**src/rtl/dest_id_matcher_pkg.sv**
```systemverilog
// Shared definitions for the destination-ID filter and its sibling handshake blocks.
// The state encodings are fixed values because other handshake blocks decode them too.
package dest_id_matcher_pkg;

  localparam int DIM_WORD_WIDTH = 16;

  localparam logic [1:0] ST_IDLE_ENC = 2'd0;
  localparam logic [1:0] ST_SCAN_ENC = 2'd1;
  localparam logic [1:0] ST_DONE_ENC = 2'd2;
  localparam logic [1:0] ST_WAIT_ENC = 2'd3;

  typedef enum logic [1:0] {
    ST_IDLE = ST_IDLE_ENC,
    ST_SCAN = ST_SCAN_ENC,
    ST_DONE = ST_DONE_ENC,
    ST_WAIT = ST_WAIT_ENC
  } state_t;

endpackage

```
**src/rtl/dest_id_matcher_node_id_table.sv**
```systemverilog
// Register file of node IDs, each with a compare mask and a valid bit.
// Entry 0 comes out of reset holding the default node ID so a freshly reset
// node still recognises its own address; every other entry resets invalid.
module node_id_table
  import dest_id_matcher_pkg::*;
#(
  parameter int                    WORD_WIDTH = DIM_WORD_WIDTH,
  parameter int                    N_IDS      = 4,
  parameter int                    IDX_W      = 2,
  parameter logic [WORD_WIDTH-1:0] DEFAULT_ID = '0
) (
  input  logic                  clock,
  input  logic                  nrst,
  input  logic                  wr_en,
  input  logic [IDX_W-1:0]      wr_addr,
  input  logic [WORD_WIDTH-1:0] wr_id,
  input  logic [WORD_WIDTH-1:0] wr_mask,
  input  logic                  wr_valid,
  input  logic [IDX_W-1:0]      rd_idx,
  output logic [WORD_WIDTH-1:0] rd_id,
  output logic [WORD_WIDTH-1:0] rd_mask,
  output logic                  rd_valid
);

  logic [WORD_WIDTH-1:0] id_mem   [N_IDS];
  logic [WORD_WIDTH-1:0] mask_mem [N_IDS];
  logic [N_IDS-1:0]      valid_mem;

  // Table storage: reset image, then single-entry writes; out-of-range addresses are dropped
  always_ff @(posedge clock or negedge nrst) begin
    if (!nrst) begin
      for (int i = 0; i < N_IDS; i++) begin
        id_mem[i]    <= (i == 0) ? DEFAULT_ID : '0;
        mask_mem[i]  <= '1;
        valid_mem[i] <= (i == 0);
      end
    end else if (wr_en && (int'(wr_addr) < N_IDS)) begin
      id_mem[wr_addr]    <= wr_id;
      mask_mem[wr_addr]  <= wr_mask;
      valid_mem[wr_addr] <= wr_valid;
    end
  end

  // Read mux for the entry currently being scanned; unused index codes read as an invalid entry
  always_comb begin
    rd_id    = '0;
    rd_mask  = '0;
    rd_valid = 1'b0;
    if (int'(rd_idx) < N_IDS) begin
      rd_id    = id_mem[rd_idx];
      rd_mask  = mask_mem[rd_idx];
      rd_valid = valid_mem[rd_idx];
    end
  end

endmodule

```
**src/rtl/dest_id_matcher.sv**
```systemverilog
// Multi-ID destination filter. A lookup captures the destination, checks the
// broadcast ID once, then walks the ID table lowest index first and stops at the
// first hit, so the reported index is always the lowest matching entry.
// The result is held with done=1 until en acknowledges it.
module dest_id_matcher
  import dest_id_matcher_pkg::*;
#(
  parameter int                    WORD_WIDTH   = DIM_WORD_WIDTH,
  parameter int                    N_IDS        = 4,
  parameter int                    IDX_W        = 2,
  parameter bit                    BCAST_EN     = 1'b1,
  parameter logic [WORD_WIDTH-1:0] BROADCAST_ID = '1,
  parameter logic [WORD_WIDTH-1:0] DEFAULT_ID   = '0
) (
  input  logic                  clock,
  input  logic                  nrst,
  input  logic                  en,
  input  logic                  start,
  input  logic [WORD_WIDTH-1:0] destinationID,
  input  logic                  cfg_we,
  input  logic [IDX_W-1:0]      cfg_addr,
  input  logic [WORD_WIDTH-1:0] cfg_id,
  input  logic [WORD_WIDTH-1:0] cfg_mask,
  input  logic                  cfg_valid,
  output logic                  cfg_ready,
  output logic                  iamDestination,
  output logic                  isBroadcast,
  output logic [IDX_W-1:0]      matchIndex,
  output logic                  busy,
  output logic                  done
);

  state_t                state_q, state_d;
  logic [WORD_WIDTH-1:0] dest_q, dest_d;
  logic [IDX_W-1:0]      idx_q, idx_d;
  logic                  iam_q, iam_d;
  logic                  bcast_q, bcast_d;
  logic [IDX_W-1:0]      match_q, match_d;
  logic                  done_q, done_d;

  logic [WORD_WIDTH-1:0] entry_id;
  logic [WORD_WIDTH-1:0] entry_mask;
  logic                  entry_valid;
  logic                  entry_hit;
  logic                  bcast_hit;
  logic                  idx_last;
  logic                  table_open;

  // The table only accepts writes while no lookup is in flight, keeping it stable during a scan
  assign table_open = (state_q == ST_IDLE) || (state_q == ST_WAIT);

  node_id_table #(
    .WORD_WIDTH (WORD_WIDTH),
    .N_IDS      (N_IDS),
    .IDX_W      (IDX_W),
    .DEFAULT_ID (DEFAULT_ID)
  ) u_table (
    .clock    (clock),
    .nrst     (nrst),
    .wr_en    (cfg_we && table_open),
    .wr_addr  (cfg_addr),
    .wr_id    (cfg_id),
    .wr_mask  (cfg_mask),
    .wr_valid (cfg_valid),
    .rd_idx   (idx_q),
    .rd_id    (entry_id),
    .rd_mask  (entry_mask),
    .rd_valid (entry_valid)
  );

  // Match terms for the current scan step; broadcast is only considered on the first step (idx 0)
  always_comb begin
    entry_hit = entry_valid && (((entry_id ^ dest_q) & entry_mask) == '0);
    bcast_hit = BCAST_EN && (idx_q == '0) && (dest_q == BROADCAST_ID);
    idx_last  = (int'(idx_q) == (N_IDS - 1));
  end

  // Next-state and result logic for the WAIT -> IDLE -> SCAN -> DONE handshake
  always_comb begin
    state_d = state_q;
    dest_d  = dest_q;
    idx_d   = idx_q;
    iam_d   = iam_q;
    bcast_d = bcast_q;
    match_d = match_q;
    done_d  = done_q;
    case (state_q)
      ST_WAIT: begin
        if (en) begin
          iam_d   = 1'b0;
          bcast_d = 1'b0;
          match_d = '0;
          done_d  = 1'b0;
          state_d = ST_IDLE;
        end
      end
      ST_IDLE: begin
        if (start) begin
          dest_d  = destinationID;
          idx_d   = '0;
          state_d = ST_SCAN;
        end
      end
      ST_SCAN: begin
        if (bcast_hit) begin
          iam_d   = 1'b1;
          bcast_d = 1'b1;
          state_d = ST_DONE;
        end else if (entry_hit) begin
          iam_d   = 1'b1;
          match_d = idx_q;
          state_d = ST_DONE;
        end else if (idx_last) begin
          iam_d   = 1'b0;
          state_d = ST_DONE;
        end else begin
          idx_d = idx_q + IDX_W'(1);
        end
      end
      ST_DONE: begin
        done_d  = 1'b1;
        state_d = ST_WAIT;
      end
      default: begin
        state_d = ST_WAIT;
      end
    endcase
  end

  // State and result registers; reset aborts any lookup and lands in WAIT with results cleared
  always_ff @(posedge clock or negedge nrst) begin
    if (!nrst) begin
      state_q <= ST_WAIT;
      dest_q  <= '0;
      idx_q   <= '0;
      iam_q   <= 1'b0;
      bcast_q <= 1'b0;
      match_q <= '0;
      done_q  <= 1'b0;
    end else begin
      state_q <= state_d;
      dest_q  <= dest_d;
      idx_q   <= idx_d;
      iam_q   <= iam_d;
      bcast_q <= bcast_d;
      match_q <= match_d;
      done_q  <= done_d;
    end
  end

  assign cfg_ready      = table_open;
  assign busy           = (state_q == ST_SCAN) || (state_q == ST_DONE);
  assign iamDestination = iam_q;
  assign isBroadcast    = bcast_q;
  assign matchIndex     = match_q;
  assign done           = done_q;

endmodule

```
**config.mk**
```make
export PLATFORM = ihp-sg13g2
export DESIGN_NAME = dest_id_matcher
export DESIGN_NICKNAME = d
export VERILOG_FILES = /design/src/rtl/dest_id_matcher_pkg.sv /design/src/rtl/dest_id_matcher_node_id_table.sv /design/src/rtl/dest_id_matcher.sv
export SDC_FILE = /design/constraint.sdc
export NUM_CORES = 1
export LEC_CHECK = 0
export ABC_AREA = 1
export BUFFER_PORTS_ARGS = -buffer_cell sg13g2_buf_4
export CAP_MARGIN = 25
export CORE_ASPECT_RATIO = 1.4
export CORE_UTILIZATION = 35
export DETAILED_ROUTE_END_ITERATION = 8
export GPL_ROUTABILITY_DRIVEN = 1
export GPL_TIMING_DRIVEN = 0
export SETUP_SLACK_MARGIN = 0.4
export SLEW_MARGIN = 20
export SYNTH_ARGS = -nofsm -noshare
export SYNTH_HDL_FRONTEND = slang
export SYNTH_SLANG_ARGS = --single-unit
export TNS_END_PERCENT = 50
```
**constraint.sdc**
```tcl
create_clock -name clock -period 1.4 [get_ports clock]
set_clock_uncertainty 0.2 [all_clocks]
set_input_delay 0.28 -clock clock [delete_from_list [all_inputs] [get_ports clock]]
set_output_delay 0.28 -clock clock [all_outputs]
set_load 0.03 [all_outputs]
```
# --- After elaboration in Yosys (flattened, before gate mapping) ---
# Cells that the tools add are included.
classes:
  bitwise_logic: 4
  eq_ne: 13
  n_mux: 37
  n_reduce_logical: 20
  n_addsub: 1
  n_lt_le_gt_ge: 6
op_table:
  columns: ["operator", "n"]
  rows:
  - ["$bwmux W64", 2]
  - ["$mux W16", 5]
  - ["$bmux W16 S2", 2]
  - ["$demux W16 S2", 1]
  - ["$mux W2", 11]
  - ["$and A16 B16 Y16", 1]
  - ["$eq A16 B16 Y1 const B", 1]
  - ["$logic_not A16 Y1", 1]
  - ["$xor A16 B16 Y16", 1]
  - ["$ne A2 B2 Y1 const B", 7]
  - ["$reduce_and A3 Y1", 3]
  - ["$pmux W2 S2", 2]
  - ["$pmux W2 S4", 1]
  - ["$mux W1", 7]
  - ["$ge A3 B3 Y1 const B", 2]
  - ["$lt A2 B3 Y1 const B", 2]
  - ["$not A2 Y3", 2]
  - ["$pmux W1 S2", 3]
  - ["$reduce_bool A2 Y1", 3]
  - ["$logic_and A1 B1 Y1", 5]
  - ["$reduce_and A5 Y1", 1]
  - ["$bwmux W4", 1]
  - ["$eq A2 B1 Y1 const B", 2]
  - ["$eq A2 B2 Y1 const B", 2]
  - ["other kinds (10)", 13]
totals:
  register_bits: 157
  input_bits: 56
  output_inout_bits: 7
  word_cells: 97

# --- Depth between registers and ports, before layout ---
# Gate-level depths: netlist of the first run.
depth:
  word_depth: 11
  mapped_depth: 19

# --- Modules after synthesis ---
# Synthesis of the first run repeated with hierarchy kept, for this count alone.
unflattened:
  cells_unflattened: 1074
  hier_area_um2: 15533.1
modules_own_cells:
  columns: ["module", "cells_each", "seq_area_each_um2", "area_each_um2", "n_inst"]
  rows:
  - ["node_id_table", 881, 6466.5, 12853.2, 1]
  - ["dest_id_matcher", 193, 1224.7, 2679.9, 1]

# --- Least setup slack after synthesis of the first run ---
# Ideal clock, no wire load.
synth_path:
  path_type: "register to register"
  start: "reg state_q[0]"
  end: "reg u_table.id_mem[16] (netlist name)"
  setup_slack_ps: -225
  stages_incl_launch_ff: 12
  setup_time_ps: 127
  arrival_ps: 1298
  required_ps: 1073
  path_cell_list: "dfrbpq_1 > buf_2 > nand2_1 > inv_1 > nor2_1 > inv_1 > nand3b_1 > nor2_1 > buf_2 > buf_4 > buf_4 > o21ai_1"
synth_via:
  elab_chain_cells: 3
  word_cells_on_any_way: 4
  cone_classes: "eq/ne: 1; reduce/logical: 3"
synth_lines:
  columns: ["element", "line_no", "source"]
  rows:
  - ["start: declaration", "dest_id_matcher.sv:33", "state_t state_q, state_d;"]
  - ["start signal: assignment", "dest_id_matcher.sv:141", "state_q <= state_d;"]
  - ["$eq A2 B2 Y1 or $logic_not A2 Y1 (tied branches)", "dest_id_matcher.sv:50", "assign table_open = (state_q == ST_IDLE) || (state_q == ST_WAIT);"]
  - ["$logic_or A1 B1 Y1 *", "dest_id_matcher.sv:50", null]
  - ["net cfg_ready", "dest_id_matcher.sv:25", "output logic cfg_ready,"]
  - ["$logic_and A1 B1 Y1 *", "dest_id_matcher.sv:60", ".wr_en (cfg_we && table_open),"]
  - ["end signal: indexed assignment", "dest_id_matcher_node_id_table.sv:33", "id_mem[i] <= (i == 0) ? DEFAULT_ID : '0;"]
  - ["end signal: indexed assignment", "dest_id_matcher_node_id_table.sv:38", "id_mem[wr_addr] <= wr_id;"]
  - ["end: declaration", "dest_id_matcher_node_id_table.sv:25", "logic [WORD_WIDTH-1:0] id_mem [N_IDS];"]
# The timed path passes the listed nets; every way through them passes the cells marked *.
# A chain may end at the register's enable or synchronous reset.

# --- Worst setup path in the final report of the first run ---
layout_path:
  start: "reg idx_q[1]"
  end: "reg iam_q, in the netlist iamDestination"
layout_via:
  elab_chain_cells: 11
  word_cells_on_any_way: 21
  cone_classes: "eq/ne: 2; mux: 11; bitwise: 3; reduce/logical: 5"
layout_lines:
  columns: ["element", "line_no", "source"]
  rows:
  - ["start: declaration", "dest_id_matcher.sv:35", "logic [IDX_W-1:0] idx_q, idx_d;"]
  - ["start signal: assignment", "dest_id_matcher.sv:143", "idx_q <= idx_d;"]
  - ["$not A2 Y3 (implied by the code)", "dest_id_matcher_node_id_table.sv:50, dest_id_matcher_node_id_table.sv:51", null]
  - ["$bmux W16 S2", "dest_id_matcher_node_id_table.sv:50", "rd_id = id_mem[rd_idx];"]
  - ["$mux W16 (implied by the code) (2 in a row)", "dest_id_matcher_node_id_table.sv:50", null]
  - ["$xor A16 B16 Y16", "dest_id_matcher.sv:73", "entry_hit = entry_valid && (((entry_id ^ dest_q) & entry_mask) == '0);"]
  - ["$and A16 B16 Y16", "dest_id_matcher.sv:73", null]
  - ["$logic_not A16 Y1", "dest_id_matcher.sv:73", null]
  - ["$logic_and A1 B1 Y1", "dest_id_matcher.sv:73", null]
  - ["$mux W1", "dest_id_matcher.sv:109", "end else if (entry_hit) begin"]
  - ["$mux W1", "dest_id_matcher.sv:105", "if (bcast_hit) begin"]
  - ["$pmux W1 S2", "dest_id_matcher.sv:87", "case (state_q)"]
  - ["end signal: assignment", "dest_id_matcher.sv:144", "iam_q <= iam_d;"]
  - ["end: declaration", "dest_id_matcher.sv:36", "logic iam_q, iam_d;"]
# Several ways; a longest one is shown, not always the timed one. The select of a mux whose other input is x is not followed.

==> PnR_summary.wiki, run 1 <==
{| class="wikitable"
! Metric !! Value
|-
| Setup repair after global routing missed its margin || true
|-
| Worst supply voltage drop on vdd || between 60 and 70 mV
|-
| Hold violation total from the final report || 2
|-
| Library cell with the highest instance count after synthesis || nand2_1
|-
| Antenna diodes || 0
|-
| Type of the worst setup path || flop to flop
|-
| Top post-synthesis cells by count || 187 x nand2_1, 157 x dfrbpq_1, 138 x inv_1
|-
| Biggest area contributors in the synthesized netlist || dfrbpq_1 53%, nand2_1 9.4%, o21ai_1 6.4%
|-
| Max Freq || 0.502 GHz
|-
| Cell area after synthesis || 14400 sq um
|-
| Sequential fraction of the synthesis area || 0.535
|-
| Core outline area || between 40000 and 50000 sq um
|-
| Final-report max-slew violation count || 0
|-
| Gate count of the mapped netlist || ~920
|-
| Largest net degree at the start of global routing || 17
|-
| I/O pin count || 63
|-
| # clock sinks || roughly 160
|-
| CTS tree || done
|-
| Antenna violations before repair || 0
|-
| Pre-CTS WS || -1070 ps
|-
| Worst-skew pair later-pin latency || 380 ps
|-
| GRT overflow || 0
|-
| Final HPWL from detailed placement || 27200 um
|-
| Routed via count || around 7700
|-
| Critical path data required time || 1460 ps
|-
| Post-layout worst setup margin || -593 ps
|-
| Worst stage delay on the critical path || 200 ps
|-
| Total number of placement rows || 63
|-
| Violations in the final reports || hold timing, fanout limit, setup timing
|-
| Cell mode on critical path || nand2_1
|-
| Top-area cell type share of the netlist area || 0.535
|-
| Inst Count DP || 1056
|-
| H-Tree Depth || 5
|-
| Die Span X || 206 um
|-
| Via-per-instance ratio || 6.39
|-
| P_leak || 1460 nW
|-
| Nets || 1254
|-
| Avg Cell Area, Syn || 15.6 sq um
|-
| Result of the run || complete, but fails checks
|-
| Launching element type of the critical path || flop
|-
| Yosys top cell by area || dfrbpq_1
|-
| Arrival @ worst endpoint || 2050 ps
|-
| Synthesized netlist net count || 979
|-
| Kind of cell with the highest combined delay on the critical path || simple AND/OR/NAND/NOR gates
|-
| Vertical die dimension || 275 um
|-
| Post-DRT Antenna Nets || 0
|-
| Flip-flop and latch count after synthesis || 157
|-
| Number of hold buffers added after CTS || 50
|-
| Number of global-route vias before repair || between 7000 and 8000
|-
| Worst-path cell chain || buf_16 > nand2_2 > buf_8 > buf_8 > buf_16 > buf_16 > nor2_2 > nor2_2 > nand2_1 > nand2_1 > nand3_1 > nand2_1 > nor3_2 > nand3_1 > nand3_1 > buf_2 > nand2_2 > nand2_2 > nand2_1
|-
| Share of final-layout standard cells stronger than drive strength 1 || 0.350
|-
| Relative slew slack || 0.886
|-
| Effective utilization at floorplan || 0.353
|-
| Pre-antenna DRT Iters || 5
|-
| Final period demand of the worst path || 1990 ps
|-
| Setup TNS after final layout || -17410 ps
|-
| Clock transition at path regs || 30 ps
|-
| Root Driver || buf_8
|-
| GRT Total Usage || 0.0887
|-
| Number of unique standard cell types used by synthesis || 27
|-
| Actual slew at the worst max-slew pin || 287 ps
|-
| Worst-path cell with the longest stage delay || dfrbpq_2
|-
| Global-route wire length before repair || 55300 um
|-
| Pins over their fanout limit || 1
|-
| Count of filler cells inserted in the layout || just over 2000
|-
| Worst hold slack after final layout || -51.8 ps
|-
| Final-report setup violation count || 131
|-
| Power density over the cells || 1030 nW/um^2
|-
| Number of design-rule violations left by the first detailed-router iteration || 609
|-
| Area growth from synthesis to layout || 49.7%
|-
| DRC viols || 0
|-
| Leading register cell type out of synthesis || dfrbpq_1
|-
| Kind of path behind the tightest hold check || input port to flop
|-
| Number of tap cells added at floorplan || 0
|-
| Number of maximum-capacitance constraint violations || 0
|-
| Total Die Area || 56700 sq um
|-
| Highest fanout seen on the critical path || 8
|-
| Global placement routability congestion || 0.462
|-
| Yosys Warn Count || 1
|-
| Final standard cell count with taps included and fillers excluded || 1199
|-
| Port Buffer Count || 62
|-
| Crit share post-route || 1.42
|-
| Post-detailed-route wirelength per cell || 34.3 um
|-
| Critical path buffer and inverter count || 6
|-
| Routed Wire Length || 41200 um
|-
| CP endpoint kind || flop
|-
| Deepest clock path buffer count || 3
|-
| Inserted Clock Buffers || 49
|}
==> cell families (layout without fill, tap and decap cells) <==
logic type	after synthesis	in the layout	share of synthesized area
flip-flops	157	157	0.535
buffers and inverters	191	467	0.111
AND/OR/NAND/NOR	375	375	0.206
AO/OA/AOI/OAI	174	174	0.115
multiplexers	26	26	0.0328
==> flip-flops by register name (all words and copies together) (netlist names) <==
name	cells
u_table.mask_mem	64
idx_q	2
isBroadcast	1
iamDestination	1
u_table.valid_mem	4
matchIndex	2
done	1
u_table.id_mem	64
state_q	2
dest_q	16
==> path summary, 6_finish.rpt <==
kind	startpoint	depth (start not counted)	slack (ps)	to
max in group asynchronous	nrst	5	430	u_table.id_mem[19]
hold reg to reg	iamDestination	2	90	iamDestination
setup reg to reg	idx_q[1]	19	-590	iamDestination
setup / recovery	idx_q[1]	19	-590	iamDestination
min in group asynchronous	nrst	3	150	u_table.id_mem[52]
hold / removal	en	3	-50	state_q[1]
==> placed cells by master (no fill, tap or decap), types with 4 or more instances in the layout <==
| master | n |
|---|---|
| inv_1 | 139 |
| o21ai_1 | 102 |
| buf_2 | 14 |
| a21oi_1 | 20 |
| buf_16 | 72 |
| buf_1 | 37 |
| nor3_1 | 5 |
| nor2_1 | 71 |
| nand2_2 | 95 |
| dfrbpq_2 | 5 |
| mux2_1 | 26 |
| a21oi_2 | 24 |
| nor3_2 | 5 |
| nor2_2 | 50 |
| nand2_1 | 105 |
| buf_8 | 80 |
| buf_4 | 69 |
| a22oi_1 | 28 |
| inv_4 | 4 |
| dfrbpq_1 | 152 |
| dlygate4sd3_1 | 50 |
| nand3_1 | 30 |
==> layer usage <==
layer   vias up  routed length, um  track usage
Metal1     3622                  -            -
Metal2     3603              21700        0.235
Metal3      433              15400        0.122
Metal4        2               4020       0.0103
Metal5        -                 12            0
==> what timing repair did <==
item	in CTS	in global routing
setup endpoints to repair	237	191
gates resized for setup	215	180
setup buffers	21	20
pin swaps	25	37
endpoints found under the hold margin	151	4
==> layout make-up <==
| type | instances | area (sq um) | area share |
|---|---|---|---|
| Sequential cell | 157 | 7700 | 0.358 |
| Multi-Input combinational cell | 575 | 5640 | 0.262 |
| Timing Repair Buffer | 224 | 4240 | 0.197 |
| Buffer | 49 | 1620 | 0.0753 |
| Clock buffer | 49 | 1500 | 0.0699 |
| Inverter | 142 | 809 | 0.0376 |
| Clock inverter | 3 | 16.3 | 0.000759 |
==> power breakdown <==
group          internal (mW)  switching (mW)  total (mW)
sequential              8.99           0.585        9.58
clock                   3.39            1.57        4.97
combinational           3.71            3.99        7.70
==> through the flow <==
| step | total power [mW] | cell area [sq um] | hold WS, ps | utilization |
|---|---|---|---|---|
| floorplan | 13.3 | 14500 | 76.5 | - |
| global placement | 14.8 | 15400 | 78.8 | 0.379 |
| detailed placement | 15.1 | 15900 | 86.0 | 0.392 |
| CTS | 21.0 | 20000 | -73.5 | 0.493 |
| global route | 23.1 | 21500 | -76.0 | 0.529 |
| finish | 22.2 | 21500 | -51.8 | 0.529 |
==> tightest hold or removal path, delay by kind of cell <==
family / cells / cell delay [ps]
and+or+nand+nor: 2 / 100
buffers and inverters: 1 / 70
Power figures use the tool's default switching activity.
==> run 2: changes to the inputs <==
Settings changed: SYNTH_HIERARCHICAL set to 1.
==> PnR_summary.wiki, run 2 <==
{| class="wikitable"
! Metric !! Value
|-
| Port Buffer Count || 61 (was 62)
|-
| Number of global-route vias before repair || 8284 (was 7251)
|-
| Final period demand of the worst path || 2000 ps (was 1990 ps)
|-
| Synthesized netlist net count || 1130 (was 979)
|-
| Antenna violations before repair || 0 (unchanged)
|-
| Antenna diodes || 0 (unchanged)
|-
| Largest net degree at the start of global routing || 17 (unchanged)
|-
| GRT Total Usage || 0.0929 (was 0.0887)
|-
| Root Driver || buf_8 (unchanged)
|-
| Relative slew slack || 0.886 (about the same)
|-
| Most frequent cells in the layout || 296 x nand2_2, 271 x nand2_1, 151 x dfrbpq_1, 114 x nand3_1, 88 x buf_8 (was 152 x dfrbpq_1, 139 x inv_1, 105 x nand2_1, 102 x o21ai_1, 95 x nand2_2)
|-
| Kind of path behind the tightest hold check || input port to flop (unchanged)
|-
| Sequential fraction of the synthesis area || 0.495 (was 0.535)
|-
| Leading cell type in the layout, fill and taps excluded || nand2_2 (was dfrbpq_1)
|-
| Inserted Clock Buffers || 49 (unchanged)
|-
| Setup TNS after final layout || -40000 ps (was -17410 ps)
|-
| Gate count of the mapped netlist || 1074 (was 923)
|-
| Worst supply voltage drop on vdd || 14.5 mV (was 60.5 mV)
|-
| PnR Total Power || 23.4 mW (was 22.2 mW)
|-
| Hold violation total from the final report || 0 (was 2)
|-
| Clock transition at path regs || 30 ps (about the same)
|-
| Final HPWL from detailed placement || 29100 um (was 27200 um)
|-
| Pre-antenna DRT Iters || 4 (was 5)
|-
| Total Die Area || 60600 sq um (was 56700 sq um)
|-
| Global placement routability congestion || 0.466 (was 0.462)
|-
| Number of maximum-capacitance constraint violations || 0 (unchanged)
|-
| Number of design-rule violations left by the first detailed-router iteration || 666 (was 609)
|-
| Area growth from synthesis to layout || 52.1% (was 49.7%)
|-
| Yosys Warn Count || 4 (was 1)
|-
| I/O pin count || 63 (unchanged)
|-
| Count of filler cells inserted in the layout || 2252 (was 2078)
|-
| Post-DRT Antenna Nets || 0 (unchanged)
|-
| Launching element type of the critical path || flop (unchanged)
|-
| Deepest clock path buffer count || 3 (unchanged)
|-
| DRC viols || 0 (unchanged)
|-
| Type of the worst setup path || flop to flop (unchanged)
|-
| Leading register cell type out of synthesis || dfrbpq_1 (unchanged)
|-
| Post-detailed-route wirelength per cell || 31.8 um (was 34.3 um)
|-
| Final design instance area without fill || 23600 sq um (was 21500 sq um)
|-
| Top Registers || u_table/id_mem (64), u_table/mask_mem (64), dest_q (16) (was u_table.id_mem (64), u_table.mask_mem (64), dest_q (16))
|-
| Cell area after synthesis || 15500 sq um (was 14400 sq um)
|-
| Final standard cell utilization of the core || 0.541 (was 0.529)
|-
| Routed length on Metal3 || 15700 um (was 15400 um)
|-
| Number of unique standard cell types used by synthesis || 28 (was 27)
|-
| Top post-synthesis cells by count || 502 x nand2_1, 157 x dfrbpq_1, 114 x nand3_1 (was 187 x nand2_1, 157 x dfrbpq_1, 138 x inv_1)
|-
| Library cell with the highest instance count after synthesis || nand2_1 (unchanged)
|-
| Final-report max-slew violation count || 0 (unchanged)
|-
| Worst-skew pair later-pin latency || 380 ps (about the same)
|-
| Effective utilization at floorplan || 0.356 (was 0.353)
|-
| Critical path data required time || 1460 ps (about the same)
|-
| Vertical die dimension || 284 um (was 275 um)
|-
| CP endpoint kind || flop (unchanged)
|-
| Core outline area || 43600 sq um (was 40700 sq um)
|-
| Flip-flop and latch count after synthesis || 157 (unchanged)
|-
| Worst stage delay on the critical path || 190 ps (was 200 ps)
|-
| Worst-path cell chain || buf_8 > inv_8 > buf_16 > buf_16 > buf_16 > buf_16 > nand2_1 > nor2b_1 > nor2_2 > xor2_1 > nand2_1 > nand2_1 > nor3_2 > nand3_1 > nand3_1 > nand2_2 > nand2_2 > nand2_2 (was buf_16 > nand2_2 > buf_8 > buf_8 > buf_16 > buf_16 > nor2_2 > nor2_2 > nand2_1 > nand2_1 > nand3_1 > nand2_1 > nor3_2 > nand3_1 > nand3_1 > buf_2 > nand2_2 > nand2_2 > nand2_1)
|-
| Global-route wire length before repair || 62600 um (was 55300 um)
|-
| Highest fanout seen on the critical path || 8 (unchanged)
|-
| Share of final-layout standard cells stronger than drive strength 1 || 0.439 (was 0.350)
|-
| Actual slew at the worst max-slew pin || 287 ps (about the same)
|-
| Via-per-instance ratio || 6.08 (was 6.39)
|-
| Routed Wire Length || 44700 um (was 41200 um)
|-
| Die Span X || 213 um (was 206 um)
|-
| Max Freq || 0.501 GHz (was 0.502 GHz)
|-
| Length of routed Metal4 wiring || 3970 um (was 4020 um)
|-
| Routed via count || 8554 (was 7660)
|-
| # clock sinks || 157 (unchanged)
|-
| H-Tree Depth || 5 (unchanged)
|-
| Pins over their fanout limit || 1 (unchanged)
|-
| Cell mode on critical path || buf_16 (was nand2_1)
|-
| GRT overflow || 0 (unchanged)
|-
| Arrival @ worst endpoint || 2050 ps (about the same)
|-
| Nets || 1461 (was 1254)
|-
| CTS tree || done (unchanged)
|-
| Avg Cell Area, Syn || 14.5 sq um (was 15.6 sq um)
|-
| Top-area cell type share of the netlist area || 0.495 (was 0.535)
|-
| Final-report setup violation count || 141 (was 131)
|-
| Result of the run || complete, but fails checks (unchanged)
|-
| Biggest area contributors in the synthesized netlist || dfrbpq_1 50%, nand2_1 23%, nand3_1 6.7% (was dfrbpq_1 53%, nand2_1 9.4%, o21ai_1 6.4%)
|-
| Sum of routed wire segments on Metal2 || 25100 um (was 21700 um)
|-
| Area after DPL || 17300 sq um (was 15900 sq um)
|-
| Worst-path cell with the longest stage delay || dfrbpq_2 (unchanged)
|-
| Setup repair after global routing missed its margin || true (unchanged)
|-
| Post-layout worst setup margin || -595 ps (was -593 ps)
|-
| Number of tap cells added at floorplan || 0 (unchanged)
|-
| Crit share post-route || 1.43 (was 1.42)
|-
| Total number of placement rows || 65 (was 63)
|-
| Worst hold slack after final layout || 29.6 ps (was -51.8 ps)
|-
| P_leak || 1520 nW (was 1460 nW)
|-
| Yosys top cell by area || dfrbpq_1 (unchanged)
|-
| Power density over the cells || 991 nW/um^2 (was 1030 nW/um^2)
|-
| Violations in the final reports || fanout limit, setup timing (was hold timing, fanout limit, setup timing)
|}
==> run 2: path summary, 6_finish.rpt <==
kind / depth (start not counted) / slack [ps] / startpoint / to
setup / recovery: 18 / -600 / idx_q[0] / state_q[1]
hold reg to reg: 2 / 80 / u_table/id_mem[55] / u_table/id_mem[55]
min in group asynchronous: 2 / 110 / nrst / idx_q[1]
hold / removal: 4 / 30 / cfg_addr[0] / u_table/mask_mem[43]
setup reg to reg: 18 / -600 / idx_q[0] / state_q[1]
max in group asynchronous: 4 / 420 / nrst / u_table/id_mem[36]
==> run 2: what timing repair did <==
action                     CTS  global route
resized for setup          317           186
pin swaps                   61            45
hold endpoints to repair   145             0
setup endpoints to repair  242           250
setup buffers               66            21
hold buffers                50             0
==> run 2: per-stage QoR <==
step / setup WS (ps) / instances
floorplan: -164 / 1074
global placement: -582 / 1135
detailed placement: -1080 / 1217
CTS: -530 / 1386
global route: -734 / 1407
finish: -595 / 1407
==> run 2: layout make-up <==
class	count	area, sq um	share of cell area
clock buffers	50	1510	0.0640
flip-flops and latches	157	7700	0.326
repair buffers	280	4940	0.209
multi-input cells	810	7560	0.320
plain buffers	61	1600	0.0676
inverters	46	307	0.0130
clock inverters	3	16.3	0.000691
==> run 2: per-layer routing <==
layer	share of wire	GRT usage
Metal2	0.56	0.260
Metal3	0.35	0.120
Metal4	0.089	0.00684
Metal5	0	0
==> run 2: cell families after synthesis <==
logic type,synth area share
AOI/OAI and AO/OA,0.0107
xor gates and xnor gates,0.00748
buffers and inverters,0.0783
DFF,0.495
muxes,0.00829
and+or+nand+nor,0.400
==> run 2: power breakdown <==
part | internal (mW) | switching [mW] | total [mW]
sequential | 9.05 | 1.03 | 10.1
combinational | 4.24 | 4.06 | 8.30
clock | 3.40 | 1.62 | 5.02
total | 16.7 | 6.70 | 23.4
==> run 2: worst max-delay path, delay by kind of cell, from the launching register on <==
| family | cells | cell delay [ps] |
|---|---|---|
| xor+xnor | 1 | 110 |
| flops | 1 | 190 |
| simple gates | 11 | 960 |
| buf+inv | 6 | 410 |
==> run 3: changes to the inputs <==
Settings changed: CORE_ASPECT_RATIO 1.4 to 1.75.
==> PnR_summary.wiki, run 3 (synthesis gave the netlist of run 2 again) <==
{| class="wikitable"
! Metric !! Value
|-
| Result of the run || complete, but fails checks (unchanged)
|-
| Violations in the final reports || fanout limit, setup timing (unchanged)
|-
| Final period demand of the worst path || 1980 ps (was 2000 ps)
|-
| Routed Wire Length || 42000 um (was 44700 um)
|-
| Number of design-rule violations left by the first detailed-router iteration || 594 (was 666)
|-
| Total number of placement rows || 73 (was 65)
|-
| Vertical die dimension || 314 um (was 284 um)
|-
| CP endpoint kind || flop (unchanged)
|-
| PnR Total Power || 22.8 mW (was 23.4 mW)
|-
| GRT overflow || 0 (unchanged)
|-
| Total Die Area || 60900 sq um (was 60600 sq um)
|-
| Number of maximum-capacitance constraint violations || 0 (unchanged)
|-
| CTS tree || done (unchanged)
|-
| Die Span X || 194 um (was 213 um)
|-
| Port Buffer Count || 61 (unchanged)
|-
| H-Tree Depth || 5 (unchanged)
|-
| Post-layout worst setup margin || -578 ps (was -595 ps)
|-
| Global-route wire length before repair || 58600 um (was 62600 um)
|-
| Global placement routability congestion || 0.483 (was 0.466)
|-
| Hold violation total from the final report || 0 (unchanged)
|-
| Actual slew at the worst max-slew pin || 292 ps (was 287 ps)
|-
| Most frequent cells in the layout || 367 x nand2_1, 200 x nand2_2, 151 x dfrbpq_1, 114 x nand3_1, 82 x buf_8 (was 296 x nand2_2, 271 x nand2_1, 151 x dfrbpq_1, 114 x nand3_1, 88 x buf_8)
|-
| Post-DRT Antenna Nets || 0 (unchanged)
|-
| Largest net degree at the start of global routing || 17 (unchanged)
|-
| Count of filler cells inserted in the layout || 2422 (was 2252)
|-
| Via-per-instance ratio || 6.07 (was 6.08)
|-
| GRT Total Usage || 0.0873 (was 0.0929)
|-
| Inserted Clock Buffers || 49 (unchanged)
|-
| Nets || 1434 (was 1461)
|-
| Critical path data required time || 1450 ps (was 1460 ps)
|-
| Kind of cell with the highest combined delay on the critical path || simple AND/OR/NAND/NOR gates (unchanged)
|-
| Worst supply voltage drop on vdd || 14.5 mV (about the same)
|-
| Power density over the cells || 1000 nW/um^2 (was 991 nW/um^2)
|-
| Setup TNS after final layout || -28620 ps (was -40000 ps)
|-
| Critical path buffer and inverter count || 8 (was 6)
|-
| Effective utilization at floorplan || 0.354 (was 0.356)
|-
| Arrival @ worst endpoint || 2030 ps (was 2050 ps)
|-
| Final standard cell utilization of the core || 0.517 (was 0.541)
|-
| Number of tap cells added at floorplan || 0 (unchanged)
|-
| Leading cell type in the layout, fill and taps excluded || nand2_1 (was nand2_2)
|-
| Type of the worst setup path || flop to flop (unchanged)
|-
| Number of global-route vias before repair || 7933 (was 8284)
|-
| Antenna violations before repair || 0 (unchanged)
|-
| Worst hold slack after final layout || 51.5 ps (was 29.6 ps)
|-
| Worst-path cell with the longest stage delay || dfrbpq_2 (unchanged)
|-
| Worst-path cell chain || buf_8 > inv_8 > buf_16 > buf_16 > buf_16 > buf_16 > nand2_2 > nor2b_2 > nor2_2 > buf_1 > nor2_2 > nor2_2 > nor2_2 > nand2_2 > nor2_2 > nand3_1 > buf_1 > nand2_1 > nand2_2 > o21ai_1 (was buf_8 > inv_8 > buf_16 > buf_16 > buf_16 > buf_16 > nand2_1 > nor2b_1 > nor2_2 > xor2_1 > nand2_1 > nand2_1 > nor3_2 > nand3_1 > nand3_1 > nand2_2 > nand2_2 > nand2_2)
|-
| Top Registers || u_table/id_mem (64), u_table/mask_mem (64), dest_q (16) (unchanged)
|-
| Worst-skew pair later-pin latency || 380 ps (about the same)
|-
| Post-detailed-route wirelength per cell || 30.4 um (was 31.8 um)
|-
| # clock sinks || 157 (unchanged)
|-
| Setup repair after global routing missed its margin || true (unchanged)
|-
| Routed via count || 8380 (was 8554)
|-
| Relative slew slack || 0.884 (was 0.886)
|-
| Pins over their fanout limit || 1 (unchanged)
|-
| Deepest clock path buffer count || 3 (unchanged)
|-
| Final HPWL from detailed placement || 29900 um (was 29100 um)
|-
| Launching element type of the critical path || flop (unchanged)
|-
| Core outline area || 43800 sq um (was 43600 sq um)
|-
| Cell mode on critical path || nor2_2 (was buf_16)
|-
| Highest fanout seen on the critical path || 8 (unchanged)
|-
| Max Freq || 0.506 GHz (was 0.501 GHz)
|-
| P_leak || 1550 nW (was 1520 nW)
|-
| Worst stage delay on the critical path || 200 ps (was 190 ps)
|-
| DRC viols || 0 (unchanged)
|-
| Root Driver || buf_8 (unchanged)
|-
| Share of final-layout standard cells stronger than drive strength 1 || 0.361 (was 0.439)
|-
| Pre-CTS WS || -1120 ps (was -1080 ps)
|-
| I/O pin count || 63 (unchanged)
|-
| Final-report max-slew violation count || 0 (unchanged)
|-
| Final-report setup violation count || 141 (unchanged)
|-
| Clock transition at path regs || 30 ps (about the same)
|-
| Pre-antenna DRT Iters || 5 (was 4)
|-
| Area growth from synthesis to layout || 46.0% (was 52.1%)
|-
| Crit share post-route || 1.41 (was 1.43)
|-
| Kind of path behind the tightest hold check || input port to asynchronous set/reset pin (was input port to flop)
|}
## run 3: path summary, 6_finish.rpt
path	from	end	slack (ps)	cells past startpoint
worst max-delay path	idx_q[0]	matchIndex[1]	-580	20
worst min-delay path	nrst	u_table/mask_mem[63]	50	2
worst max register to register	idx_q[0]	matchIndex[1]	-580	20
worst min register to register	u_table/id_mem[4]	u_table/id_mem[4]	80	2
max in group asynchronous	nrst	u_table/mask_mem[17]	420	4
min in group clock	start	state_q[1]	70	5
## run 3: final cells by class
class / count / area, sq um / area share
Antenna cell: 1 / 5.44 / 0.000240
Buffer: 61 / 1550 / 0.0683
Clock buffer: 50 / 1510 / 0.0667
Clock inverter: 3 / 16.3 / 0.000720
Inverter: 46 / 308 / 0.0136
Multi-Input combinational cell: 810 / 7210 / 0.318
Sequential cell: 157 / 7700 / 0.340
Timing Repair Buffer: 253 / 4370 / 0.193
## run 3: power by group
group | internal [mW] | switching (mW)
clock | 3.40 | 1.57
sequential | 9.05 | 0.891
combinational | 4.00 | 3.86
total | 16.5 | 6.32
## run 3: repair_timing
| item | CTS | global route |
|---|---|---|
| pin swaps | 25 | 105 |
| setup buffers | 27 | 31 |
| endpoints found under the hold margin | 149 | 0 |
| resized for setup | 195 | 174 |
| setup endpoints to repair | 195 | 214 |
| hold buffers | 51 | 0 |
## run 3: metal layers
layer	vias up	GRT usage	wire [um]
Metal5	-	0	51
Metal4	6	0.00899	3880
Metal3	363	0.116	15000
Metal2	3925	0.236	23000
Metal1	4086	-	-
## run 3: per-stage QoR
stage               instance area, sq um  std cells
finish                             22700       1381
detailed placement                 17300       1218
floorplan                          15800       1074
CTS                                21100       1349
global placement                   16700       1135
global route                       22700       1380
